--- src/rtl/ii_tick_generator.sv ---
// Iteration-start tick generator: turns the programmed iteration interval into
// one-cycle ticks on the clkfx_out domain, gated by a synchronised lock.
//
// state     | meaning
// ----------+------------------------------------------------------------
// IDLE      | no run active; start (with non-zero interval) arms a run
// WAIT_LOCK | run armed, waiting for synchronised lock before first tick
// RUN       | issuing one tick every II cycles, counting iterations
// DONE      | iteration limit reached; done held until the next start
module ii_tick_generator #(
  parameter int ITERATION_VARIABLE_WIDTH = 16,
  parameter int ITER_COUNT_WIDTH         = 32
) (
  input  logic                                clk_in,
  input  logic                                reset_n,
  input  logic                                locked_in,
  input  logic [ITERATION_VARIABLE_WIDTH-1:0] div_reg,
  input  logic [ITER_COUNT_WIDTH-1:0]         iter_limit,
  input  logic                                start,
  input  logic                                stop,
  output logic                                tick,
  output logic [ITER_COUNT_WIDTH-1:0]         iter_count,
  output logic                                busy,
  output logic                                done,
  output logic                                error
);

  localparam logic [ITERATION_VARIABLE_WIDTH-1:0] II_ONE  = ITERATION_VARIABLE_WIDTH'(1);
  localparam logic [ITER_COUNT_WIDTH-1:0]         CNT_ONE = ITER_COUNT_WIDTH'(1);

  typedef enum logic [1:0] {
    IDLE      = 2'd0,
    WAIT_LOCK = 2'd1,
    RUN       = 2'd2,
    DONE      = 2'd3
  } state_t;

  state_t state_q;
  state_t state_nxt;

  logic lock_meta;
  logic lock_s;

  logic [ITERATION_VARIABLE_WIDTH-1:0] ii_q;
  logic [ITERATION_VARIABLE_WIDTH-1:0] ii_nxt;
  logic [ITERATION_VARIABLE_WIDTH-1:0] cnt_q;
  logic [ITERATION_VARIABLE_WIDTH-1:0] cnt_nxt;
  logic [ITER_COUNT_WIDTH-1:0]         lim_q;
  logic [ITER_COUNT_WIDTH-1:0]         lim_nxt;
  logic [ITER_COUNT_WIDTH-1:0]         count_nxt;
  logic [ITER_COUNT_WIDTH-1:0]         count_inc;

  logic tick_nxt;
  logic busy_nxt;
  logic done_nxt;
  logic error_nxt;

  // locked_in comes from another clock domain
  always_ff @(posedge clk_in or negedge reset_n) begin
    if (!reset_n) begin
      lock_meta <= 1'b0;
      lock_s    <= 1'b0;
    end else begin
      lock_meta <= locked_in;
      lock_s    <= lock_meta;
    end
  end

  assign count_inc = iter_count + CNT_ONE;

  always_ff @(posedge clk_in or negedge reset_n) begin
    if (!reset_n) begin
      state_q    <= IDLE;
      tick       <= 1'b0;
      iter_count <= '0;
      busy       <= 1'b0;
      done       <= 1'b0;
      error      <= 1'b0;
      ii_q       <= '0;
      lim_q      <= '0;
      cnt_q      <= '0;
    end else begin
      state_q    <= state_nxt;
      tick       <= tick_nxt;
      iter_count <= count_nxt;
      busy       <= busy_nxt;
      done       <= done_nxt;
      error      <= error_nxt;
      ii_q       <= ii_nxt;
      lim_q      <= lim_nxt;
      cnt_q      <= cnt_nxt;
    end
  end

  always_comb begin
    state_nxt = state_q;
    tick_nxt  = 1'b0;
    count_nxt = iter_count;
    done_nxt  = done;
    error_nxt = error;
    ii_nxt    = ii_q;
    lim_nxt   = lim_q;
    cnt_nxt   = cnt_q;

    case (state_q)
      IDLE, DONE: begin
        if (start && !stop) begin
          if (div_reg == '0) begin
            error_nxt = 1'b1;
            done_nxt  = 1'b0;
            state_nxt = IDLE;
          end else begin
            ii_nxt    = div_reg;
            lim_nxt   = iter_limit;
            count_nxt = '0;
            cnt_nxt   = '0;
            done_nxt  = 1'b0;
            error_nxt = 1'b0;
            state_nxt = WAIT_LOCK;
          end
        end
      end

      WAIT_LOCK: begin
        if (stop) begin
          state_nxt = IDLE;
        end else if (lock_s) begin
          state_nxt = RUN;
          tick_nxt  = 1'b1;
          cnt_nxt   = '0;
        end
      end

      RUN: begin
        // a tick already on the output has been issued, so it is always counted
        if (tick) count_nxt = count_inc;

        if (stop || !lock_s) begin
          state_nxt = IDLE;
          if (!lock_s) error_nxt = 1'b1;
        end else if (tick && (lim_q != '0) && (count_inc == lim_q)) begin
          state_nxt = DONE;
          done_nxt  = 1'b1;
        end else if (cnt_q == (ii_q - II_ONE)) begin
          tick_nxt = 1'b1;
          cnt_nxt  = '0;
        end else begin
          cnt_nxt = cnt_q + II_ONE;
        end
      end

      default: state_nxt = IDLE;
    endcase
  end

  always_comb begin
    busy_nxt = (state_nxt == WAIT_LOCK) || (state_nxt == RUN);
  end

endmodule

--- config.mk ---
export PLATFORM = ihp-sg13g2
export DESIGN_NAME = ii_tick_generator
export DESIGN_NICKNAME = d
export VERILOG_FILES = /design/src/rtl/ii_tick_generator.sv
export SDC_FILE = /design/constraint.sdc
export NUM_CORES = 1
export LEC_CHECK = 0
export BUFFER_PORTS_ARGS = -buffer_cell sg13g2_buf_4
export CAP_MARGIN = 20
export CORE_AREA = 24 24 212 140
export DETAILED_ROUTE_END_ITERATION = 8
export DIE_AREA = 0 0 236 164
export GPL_ROUTABILITY_DRIVEN = 0
export PLACE_DENSITY = 0.84
export RECOVER_POWER = 100
export SLEW_MARGIN = 25
export SYNTH_ARGS = -nofsm -noshare
export SYNTH_HDL_FRONTEND = slang
export SYNTH_SLANG_ARGS = --single-unit
export TNS_END_PERCENT = 50
--- constraint.sdc ---
create_clock -name clk_in -period 4.07 [get_ports clk_in]
set_clock_uncertainty 0.2 [all_clocks]
set_input_delay 0.407 -clock clk_in [delete_from_list [all_inputs] [get_ports clk_in]]
set_output_delay 0.407 -clock clk_in [all_outputs]
set_load 0.01 [all_outputs]
After elaboration in Yosys (flattened, before gate mapping) --
Cells that the tools add are included.
Word-level totals: bits in registers 104, memory bits (writable) 0, word-level logic and storage cells 83, memories 0, latch bits 0, ROM bits 0, output and inout port bits 36
Operators by class: order comparisons 0, multiply operators 0, reduce and logical (&&, ||, !) cells 17, div/mod/pow operators 0, shift-type cells 0, equal/unequal tests 17, mux-type cells 34, bitwise gates (word level) 1, $add $sub $neg 3
Operators with widths (count):
- $mux W16 | 7
- $mux W32 | 3
- $pmux W32 S2 | 1
- $pmux W16 S3 | 1
- $add A32 B1 Y32 const B | 1
- $eq A32 B32 Y1 | 1
- $reduce_bool A32 Y1 | 1
- $ne A2 B2 Y1 const B | 10
- $add A16 B1 Y16 const B | 1
- $eq A16 B16 Y1 | 1
- $logic_not A16 Y1 | 1
- $sub A16 B1 Y16 const B | 1
- $mux W1 | 13
- $reduce_and A4 Y1 | 3
- $mux W2 | 5
- $eq A2 B2 Y1 const B | 3
- $pmux W1 S2 | 3
- $pmux W2 S3 | 1
- $reduce_and A6 Y1 | 1
- $eq A2 B1 Y1 const B | 2
- $logic_and A1 B1 Y1 | 3
- $reduce_and A3 Y1 | 1
- $logic_not A1 Y1 | 2
- $logic_not A2 Y1 | 1
- 4 further kinds | 5

Longest topological paths before layout --
Gate-level depths: netlist of run 1.
word-level depth 8, mapped depth 14, gate-level depth less buffers 9

Worst setup path after synthesis of run 1 --
OpenSTA, ideal clock, no wires.
path type reg2reg, start point register iter_count[3], end point register cnt_q[6], clock period less this slack 2.216 ns, stages on the path, launching flop included 14, buffers on the path 4, data required time 3.753 ns, data arrival time 1.899 ns, setup slack 1.854 ns, cell sequence dfrbpq_1 buf_8 nand4_1 buf_4 nor3_1 mux2_1 a221oi_1 nand4_1 or4_1 or3_1 buf_4 buf_8 nand3_1 a21o_1
On the way: cells in the longest elaborated chain, start to end 5
Ends and longest elaborated chain:
- start: declaration | RTL line 22 | output logic [ITER_COUNT_WIDTH-1:0] iter_count,
- start signal: assignment | RTL line 85 | iter_count <= count_nxt;
- $add A32 B1 Y32 | RTL line 69 | assign count_inc = iter_count + CNT_ONE;
- $eq A32 B32 Y1 | RTL line 141 | end else if (tick && (lim_q != '0) && (count_inc == lim_q)) begin
- $logic_and A1 B1 Y1 | RTL line 141
- $ne A2 B2 Y1 (no line)
- $reduce_and A6 Y1 (no line)
- end signal: assignment | RTL line 91 | cnt_q <= cnt_nxt;
- end: declaration | RTL line 46 | logic [ITERATION_VARIABLE_WIDTH-1:0] cnt_q;
No other way between the ends. A chain may end at the register's enable or synchronous reset.

Final worst setup path of run 1 --
start point register iter_count[4], end point register cnt_q[10]
The elaborated chain is that of the path after synthesis.

==> results of run 1 <==
## cells by family after synthesis
kind of cell,Yosys count,synth area share
XOR/XNOR,36,0.0419
AO/OA/AOI/OAI,151,0.122
buffers and inverters,112,0.0873
AND/OR/NAND/NOR,340,0.263
multiplexers,53,0.0771
flip-flops,104,0.409
## final cells by class
class,count,area [um2]
fillers,1035,7360
multi-input cells,580,6280
flip-flops and latches,104,5090
repair buffers,152,1560
clock buffers,17,749
inverters,34,185
clock inverters,8,43.5
## flip-flops by register name, indices dropped and copies added (netlist names), 2 cells and up
signal / cells
ii_q: 16
iter_count: 32
cnt_q: 16
lim_q: 32
state_q: 2
## worst max-delay path: cells and delay by family (launching register included)
kind	cells	cell delay (ns)
AO/OA/AOI/OAI	2	0.37
buffers and inverters	4	0.67
flip-flops	1	0.23
AND/OR/NAND/NOR	7	1.34
## cells in the final DEF, fill, tap and decap left out, drive strengths merged, types with 15 or more instances in the layout
cell	n
a21o	24
a21oi	40
and4	15
buf	155
dfrbpq	104
inv	42
mux2	53
nand2	63
nand2b	16
nand3	50
nand4	27
nor2	42
nor2b	15
nor3	23
nor4	45
o21ai	74
xnor2	21
xor2	15
## worst max path at each step
stage,start,end,cells past startpoint
2_1_floorplan,iter_count[3],cnt_q[6],13
4_1_cts,iter_count[20],cnt_q[10],11
5_1_grt,iter_count[4],cnt_q[10],13
3_5_place_dp,iter_count[18],cnt_q[15],11
3_3_place_gp,iter_count[12],cnt_q[11],11
6_report,iter_count[4],cnt_q[10],13
## Yosys cell counts (all sizes together), types with 15 or more instances
master and number:
a21o 24, a21oi 40, and4 15, buf 78, dfrbpq 104, inv 34
mux2 53, nand2 63, nand2b 16, nand3 50, nand4 27, nor2 42
nor2b 15, nor3 23, nor4 45, o21ai 74, xnor2 21, xor2 15
## per-layer routing
layer   part of all wire  track usage  vias to the layer above  routed length [um]
Metal4             0.046      0.00127                        8                1360
Metal3              0.50        0.182                      318               14800
Metal5            0.0020            0                        -                  60
Metal1                 -            -                     3103                   -
Metal2              0.45        0.235                     2964               13400
## power by group
| group | total (mW) | internal (mW) | switching, mW |
|---|---|---|---|
| sequential | 1.67 | 1.55 | 0.121 |
| combinational | 0.419 | 0.210 | 0.209 |
| clock | 0.911 | 0.595 | 0.316 |
## through the flow
stage | std cells | worst slack, ns | utilization
floorplan | 796 | 1.85 | -
global placement | 868 | 1.32 | 0.625
detailed placement | 868 | 1.21 | 0.625
CTS | 895 | 1.19 | 0.664
global route | 895 | 0.909 | 0.654
finish | 895 | 1.15 | 0.654
==> metrics, run 1 <==
final WL 29.6 mm; clock transition time at the flip-flop clock pins of the worst setup and hold paths approximately 0.03 ns; H-tree depth reported by CTS 4; maximum cell stage delay along the critical path approximately 0.28 ns; cell type contributing the most total cell area after synthesis sg13g2_dfrbpq_1; detailed placer's ending HPWL about 23 mm; core footprint between 20000 and 25000 um2; capture point of the worst reg-to-reg path cnt_q[10]; die height roughly 160 um; critical path fanouts, max 8; number of max-fanout violations in the final report 1; final number of setup-violating endpoints 0; pin count of the biggest net entering global routing 17; sort of element at the start of the critical path register; RSZ-0062 raised after global routing no; Pwr Total 3.00 mW; fraction of layout instances using a drive strength above 1 0.0849; number of nets in the finished design about 940; total via count after detailed routing ~6400; Max-cap violations 0; post-route design area roughly 14000 um2; R2R cell count 13; Post-CTS Hold Fix Bufs 2; list of cells traversed by the critical path buf_1 > and2_1 > buf_1 > and4_1 > nand3_1 > a221oi_1 > nand4_1 > nor4_1 > and4_1 > buf_1 > buf_1 > nor4_1 > a21o_1; count of buffers inserted at the top-level ports between 80 and 90; number of sinks handled by clock tree synthesis 104; antenna violations before repair 0; status finished, violations left; dominant cell type by count on the critical path sg13g2_buf_1; dpl cell area 13300 um2; wire length of the first global-routing pass 45.9 mm; Ant. Diodes 0; drt first pass iters 5; Tap Count 0; highest clock rate roughly 0.34 GHz; hold worst-path end ii_q[8]; Yosys cell types 32; CP Capture Type register; clock latency on the worst-skew pair 0.30 ns; P_leak approximately 550 nW; Clk Tree Root Cell sg13g2_buf_8; flop and latch count out of synthesis between 100 and 150; Arrival @ worst endpoint about 2.9 ns; part of the Yosys area used for sequential elements 0.409; cell types with the largest area share after synthesis sg13g2_dfrbpq_1 (41%), sg13g2_mux2_1 (7.7%), sg13g2_o21ai_1 (5.4%), sg13g2_nand3_1 (3.6%), sg13g2_nand2_1 (3.6%); count of mapped cells out of synthesis around 800; power density of the placed cells 215 nW/um2; final worst-path cycle share 0.718; failing checks max-fanout violations; Synth Net Count between 800 and 900; effective utilization at floorplan 0.586; area growth from synthesis to layout 11.6%; number of synthesis warnings 1; launch point of the worst reg-to-reg path iter_count[4]; worst hold path cell count 3; die area between 30000 and 40000 um2; total clock buffers created by CTS 17; count of routing violations after the opening detailed-route iteration around 630; final count of pins violating max slew 0; path category of the worst min-delay check input port to register; hold slack approximately 0.076 ns; x dimension of the die 236 um; final global-route overflow total 0; area share of the largest cell type after synthesis 0.409; slew at the pin with the worst max-slew slack about 0.48 ns; number of buffers between clock root and the deepest sink 2; Worst Min Path Start div_reg[8]; Routed wire per std cell ~33 um; routed via count divided by cell count about 7.1; final critical path time including I/O delays and setup between 2 and 3 ns; most frequently used flop master after synthesis sg13g2_dfrbpq_1; Avg Cell Area, Syn 15.7 um2; clock tree from TritonCTS done; Rel. slew slack 0.807; remaining antenna violation count after routing 0; # IOs a little under 90; worst IR drop on VDD approximately 7.6 mV; global-route usage over all layers 0.103; number of global-route vias before repair roughly 6500; library cell contributing the largest single delay on the critical path sg13g2_and4_1; number of buffers inserted to repair setup after CTS 0; Mapped Area 12500 um2; final number of hold-violating endpoints 0; sum of negative setup slack 0 ns; setup slack of the worst register-to-register path roughly 1.1 ns; required arrival time at the worst endpoint about 4.1 ns; Setup Crit Path Kind register to register; Row Count 30; post-cts repair resize count 0; DRC Markers 0
(Power assumes the default switching activity.)
==> inputs of run 2 (changes only) <==
==> constraint.sdc (replaced) <==
create_clock -name clk_in -period 2.7 [get_ports clk_in]
set_clock_uncertainty 0.2 [all_clocks]
set_input_delay 0.27 -clock clk_in [delete_from_list [all_inputs] [get_ports clk_in]]
set_output_delay 0.27 -clock clk_in [all_outputs]
set_load 0.01 [all_outputs]
==> run 2 against run 1 <==
Critical path type unchanged. Cell count rose by 7.9%. Combinational power rose by 63%. The flow still finishes with violations (max-fanout violations). Global-route usage rose by 0.36 points.
==> metrics, run 2 (same netlist as run 1, synthesis figures left out) <==
slack of the critical path approximately 0.11 ns; total via count after detailed routing approximately 6800; Ant. Diodes 0; RSZ-0062 raised after global routing no; internal power component 3.59 mW; required arrival time at the worst endpoint 2.68 ns; # IOs ~90; number of standard cells in the final layout excluding fillers slightly below 1000; power density of the placed cells between 300 and 400 nW/um2; number of buffers between clock root and the deepest sink 2; filler cell count in the final layout 950; routed via count divided by cell count 7.08; highest clock rate slightly below 0.4 GHz; commonest non-fill, non-tap cell in the layout sg13g2_buf_1; top flop regs iter_count: 32 flops, lim_q: 32 flops; status finished, violations left; final number of setup-violating endpoints 0; final global-route overflow total 0; post-route design area 14900 um2; dpl cell area ~13000 um2; kind of cell adding the most delay to the critical path simple AND/OR/NAND/NOR gates; share of total power consumed by net switching 0.214; H-tree depth reported by CTS 4; clock latency on the worst-skew pair 0.30 ns; effective utilization at floorplan 0.586; Tap Count 0; remaining antenna violation count after routing 0; pin count of the biggest net entering global routing 17; number of nets in the finished design 1013; WL Metal2 approximately 14 mm; Rel. slew slack 0.853; antenna violations before repair 0; Max-cap violations 0; maximum cell stage delay along the critical path roughly 0.30 ns; total clock buffers created by CTS 17; drt first pass iters 5; clock tree from TritonCTS done; wire length of the first global-routing pass ~48 mm; Clk Tree Root Cell sg13g2_buf_8; sum of negative setup slack 0 ns; P_leak a little over 500 nW; detailed placer's ending HPWL 23.6 mm; die height about 160 um; switching power of the nets around 1 mW; Routed wire per std cell about 32 um; critical path fanouts, max 8; sort of element at the start of the critical path register; number of sinks handled by clock tree synthesis about 100; Metal4 Wirelength 1.97 mm; count of buffers inserted at the top-level ports 88; launch point of the worst reg-to-reg path iter_count[2]; final critical path time including I/O delays and setup ~2.6 ns; area growth from synthesis to layout 19.4%; CP Capture Type register; Setup crit start iter_count[2]; global-route usage over all layers 0.107; core footprint 21300 um2; count of routing violations after the opening detailed-route iteration approximately 800; DRC Markers 0; fraction of layout instances using a drive strength above 1 0.0870; final WL just over 30 mm; Arrival @ worst endpoint 2.56 ns; dominant cell type by count on the critical path sg13g2_and4_2; sum of Metal3 wire segment lengths after detailed routing 14.8 mm; slew at the pin with the worst max-slew slack roughly 0.37 ns; placement-stage worst setup slack roughly 0.12 ns; die area approximately 39000 um2; number of global-route vias before repair about 6600; buffer and inverter count on the worst path 1; setup slack of the worst register-to-register path ~0.11 ns; worst IR drop on VDD between 10 and 15 mV; x dimension of the die 236 um; proportion of power drawn by flip-flops and latches 0.551; Row Count 30; final worst-path cycle share 0.958; failing checks max-fanout violations; Setup Crit Path Kind register to register; proportion of power drawn by the clock network 0.299; library cell contributing the largest single delay on the critical path sg13g2_and4_2; clock transition time at the flip-flop clock pins of the worst setup and hold paths about 0.03 ns; list of cells traversed by the critical path and4_2 > and4_2 > nand3_1 > a221oi_1 > nand4_1 > or4_1 > or3_1 > buf_1 > a21oi_1 > or2_1; Pwr Total between 4 and 5 mW; path category of the worst min-delay check register to register; final number of hold-violating endpoints 0; share of total power in combinational logic 0.150; number of max-fanout violations in the final report 1; most frequent cells in the layout sg13g2_buf_1 (108), sg13g2_dfrbpq_1 (104), sg13g2_o21ai_1 (74); Placed Cells 882; final count of pins violating max slew 0; Worst Min Path Start lock_meta
==> run 2: changes by cell type in the layout (fill, tap and decap cells not counted), sizes merged <==
cell	change
dlygate4sd2	-3
buf	+25
dlygate4sd3	+49
==> run 2: timing repair <==
item | in CTS | in global routing
hold buffers | 51 | 0
endpoints found under the hold margin | 51 | 0
endpoints found under the setup margin | 0 | 18
setup buffers | 0 | 8
gates resized for setup | 0 | 2
==> run 2: area by class of cell <==
cell class              instances  area, um2  share of cell area
clock inverters                 8       43.5             0.00293
clock buffers                  17        749              0.0504
inverters                      34        185              0.0124
repair buffers                223       2520               0.170
flip-flops and latches        104       5090               0.342
multi-input cells             580       6290               0.422
==> run 2: power groups by stage <==
stage          Clock [mW]  Combinational (mW)  Sequential [mW]
2_1_floorplan           0               0.470             2.44
3_3_place_gp            0               0.596             2.52
3_5_place_dp            0               0.627             2.53
4_1_cts              1.37               0.680             2.51
5_1_grt              1.43               0.746             2.54
6_report             1.36               0.685             2.51
==> run 2: layer usage <==
layer   global-route usage  share of wire
Metal3               0.184           0.48
Metal5            0.000360         0.0058
Metal4             0.00276          0.064
Metal2               0.247           0.45
==> run 2: metrics by stage <==
stage / utilization / hold WS [ns]
final: 0.699 / 0.000945
after global routing: 0.699 / 0.0110
after CTS: 0.706 / 0.00801
after detailed placement: 0.630 / -0.0137
after global placement: 0.630 / -0.0102
after floorplan: - / -0.0164
==> run 2: final timing paths <==
kind	to	cells past startpoint
min	lock_s	0
min reg2reg	lock_s	0
max	cnt_q[0]	10
max reg2reg	cnt_q[0]	10
min in group asynchronous	ii_q[5]	2
max in group asynchronous	iter_count[11]	5
==> inputs of run 3 (changes only) <==
--- a/config.mk
+++ b/config.mk
@@ -7,9 +7,9 @@
 export LEC_CHECK = 0
 export BUFFER_PORTS_ARGS = -buffer_cell sg13g2_buf_4
 export CAP_MARGIN = 20
-export CORE_AREA = 24 24 212 140
+export CORE_AREA = 24 24 157 186
 export DETAILED_ROUTE_END_ITERATION = 8
-export DIE_AREA = 0 0 236 164
+export DIE_AREA = 0 0 181 210
 export GPL_ROUTABILITY_DRIVEN = 0
 export PLACE_DENSITY = 0.84
 export RECOVER_POWER = 100
==> constraint.sdc (replaced) <==
create_clock -name clk_in -period 2.75 [get_ports clk_in]
set_clock_uncertainty 0.2 [all_clocks]
set_input_delay 0.275 -clock clk_in [delete_from_list [all_inputs] [get_ports clk_in]]
set_output_delay 0.275 -clock clk_in [all_outputs]
set_load 0.01 [all_outputs]
==> run 3 against run 2 <==
The flow still finishes with violations (max-fanout violations). Die area is 1.8% lower. Core utilization is 0.20 points higher. Critical endpoint is now cnt_q[12]. Total power is 2.5% lower. Register-to-register slack better by 0.03 ns. Combinational power is 4.2% lower. Clock-buffer cell count stayed put. Cell count is 0.62% lower. Final area is 0.54% lower. Highest routed layer unchanged.
==> metrics, run 3 (same netlist as run 1, synthesis figures left out) <==
final worst-path cycle share 0.948; slew at the pin with the worst max-slew slack 0.411 ns; power density of the placed cells ~300 nW/um2; final number of hold-violating endpoints 0; total via count after detailed routing 6856; clock transition time at the flip-flop clock pins of the worst setup and hold paths 0.03 ns; maximum cell stage delay along the critical path 0.29 ns; worst hold path cell count 4; die height ~210 um; final global-route overflow total 0; pin count of the biggest net entering global routing 17; fraction of layout instances using a drive strength above 1 0.0823; H-tree depth reported by CTS 4; required arrival time at the worst endpoint 2.73 ns; core footprint 21100 um2; Tap Count 0; hold worst-path end state_q[0]; total clock buffers created by CTS 17; list of cells traversed by the critical path and4_1 > buf_1 > nand3_1 > buf_1 > nor4_2 > a221oi_1 > nand4_1 > or4_1 > or3_1 > buf_1 > nand3_1 > a21o_1; Max-cap violations 0; library cell contributing the largest single delay on the critical path sg13g2_and4_1; count of buffers inserted at the top-level ports 88; buffer and inverter count on the worst path 3; final number of setup-violating endpoints 0; DRC Markers 0; highest clock rate 0.384 GHz; status finished, violations left; number of global-route vias before repair roughly 6300; number of sinks handled by clock tree synthesis 104; P_leak between 500 and 600 nW; failing checks max-fanout violations; effective utilization at floorplan 0.591; dominant cell type by count on the critical path sg13g2_buf_1; number of nets in the finished design between 1000 and 1500; number of buffers between clock root and the deepest sink 2; RSZ-0062 raised after global routing no; wire length of the first global-routing pass between 40 and 50 mm; top flop regs iter_count: 32 flops, lim_q: 32 flops; final WL just under 30 mm; Row Count 42; clock latency on the worst-skew pair ~0.30 ns; most frequent cells in the layout sg13g2_buf_1 (107), sg13g2_dfrbpq_1 (104), sg13g2_o21ai_1 (74); x dimension of the die approximately 180 um; final critical path time including I/O delays and setup roughly 2.6 ns; remaining antenna violation count after routing 0; global-route usage over all layers 0.101; area growth from synthesis to layout 18.7%; Placed Cells ~880; count of routing violations after the opening detailed-route iteration a little under 700; path category of the worst min-delay check input port to register; Routed wire per std cell 30.4 um; Rel. slew slack 0.836; antenna violations before repair 0; Ant. Diodes 0; kind of cell adding the most delay to the critical path simple AND/OR/NAND/NOR gates; Clk Tree Root Cell sg13g2_buf_8; # IOs 89; sort of element at the start of the critical path register; Arrival @ worst endpoint between 2 and 3 ns; capture point of the worst reg-to-reg path cnt_q[12]; launch point of the worst reg-to-reg path iter_count[2]; R2R cell count 12; post-route core utilization 0.701; CP Capture Type register; drt first pass iters 5; routed via count divided by cell count 7.14; detailed placer's ending HPWL ~22 mm; number of max-fanout violations in the final report 1; commonest non-fill, non-tap cell in the layout sg13g2_buf_1; final count of pins violating max slew 0; Worst Min Path Start stop; setup slack of the worst register-to-register path between 0.1 and 0.15 ns; worst IR drop on VDD about 3.6 mV; sum of negative setup slack 0 ns; placement-stage worst setup slack between 0.15 and 0.2 ns; critical path fanouts, max 8; Pwr Total roughly 4.4 mW; number of standard cells in the final layout excluding fillers 960; slack of the critical path ~0.14 ns; die area about 38000 um2; clock tree from TritonCTS done; Setup Crit Path Kind register to register
## run 3: what timing repair did
action / CTS / global route
setup buffers: 0 / 4
endpoints found under the hold margin: 50 / 0
resized for setup: 0 / 1
endpoints found under the setup margin: 0 / 8
hold buffers: 50 / 0
## run 3: worst reg2reg max path: cells and delay by family (launching register included)
family | cells | stage delay (ns)
simple gates | 7 | 1.21
buf+inv | 3 | 0.49
compound gates | 2 | 0.32
flops | 1 | 0.28
## run 3: area by class of cell
class / instances / area [um2]
inverters: 34 / 185
multi-input cells: 580 / 6280
flip-flops and latches: 104 / 5090
fillers: 910 / 6310
clock inverters: 8 / 43.5
clock buffers: 17 / 749
repair buffers: 217 / 2450
## run 3: report_power, final
part           total [mW]  internal, mW  switching (mW)
Sequential           2.47          2.29           0.176
Clock                1.33         0.879           0.447
Combinational       0.656         0.347           0.309
## run 3: worst max path at each step
stage               slack (ns)   endpoint           start  cells after the start
global placement          0.27   cnt_q[8]  iter_count[15]                     10
finish                    0.14  cnt_q[12]   iter_count[2]                     12
detailed placement        0.17   cnt_q[9]  iter_count[15]                     10
floorplan                 0.53   cnt_q[6]   iter_count[3]                     13
CTS                       0.14   cnt_q[9]  iter_count[15]                     10
global route              0.04  cnt_q[13]   iter_count[2]                     11
## run 3: through the flow
step	instance area, um2	hold WS [ns]
after detailed placement	13400	-0.0108
after global placement	13400	-0.0133
after CTS	15000	0.00524
after global routing	14800	0.0207
final	14800	0.0200
after floorplan	12500	-0.0164
## run 3: routing by layer
layer | global-route usage | wire length, um | part of all wire | up-vias
Metal1 | - | - | - | 3234
Metal2 | 0.290 | 15400 | 0.53 | 3140
Metal3 | 0.128 | 10600 | 0.36 | 472
Metal4 | 0.00864 | 3070 | 0.11 | 10
Metal5 | 0 | 72 | 0.0025 | -
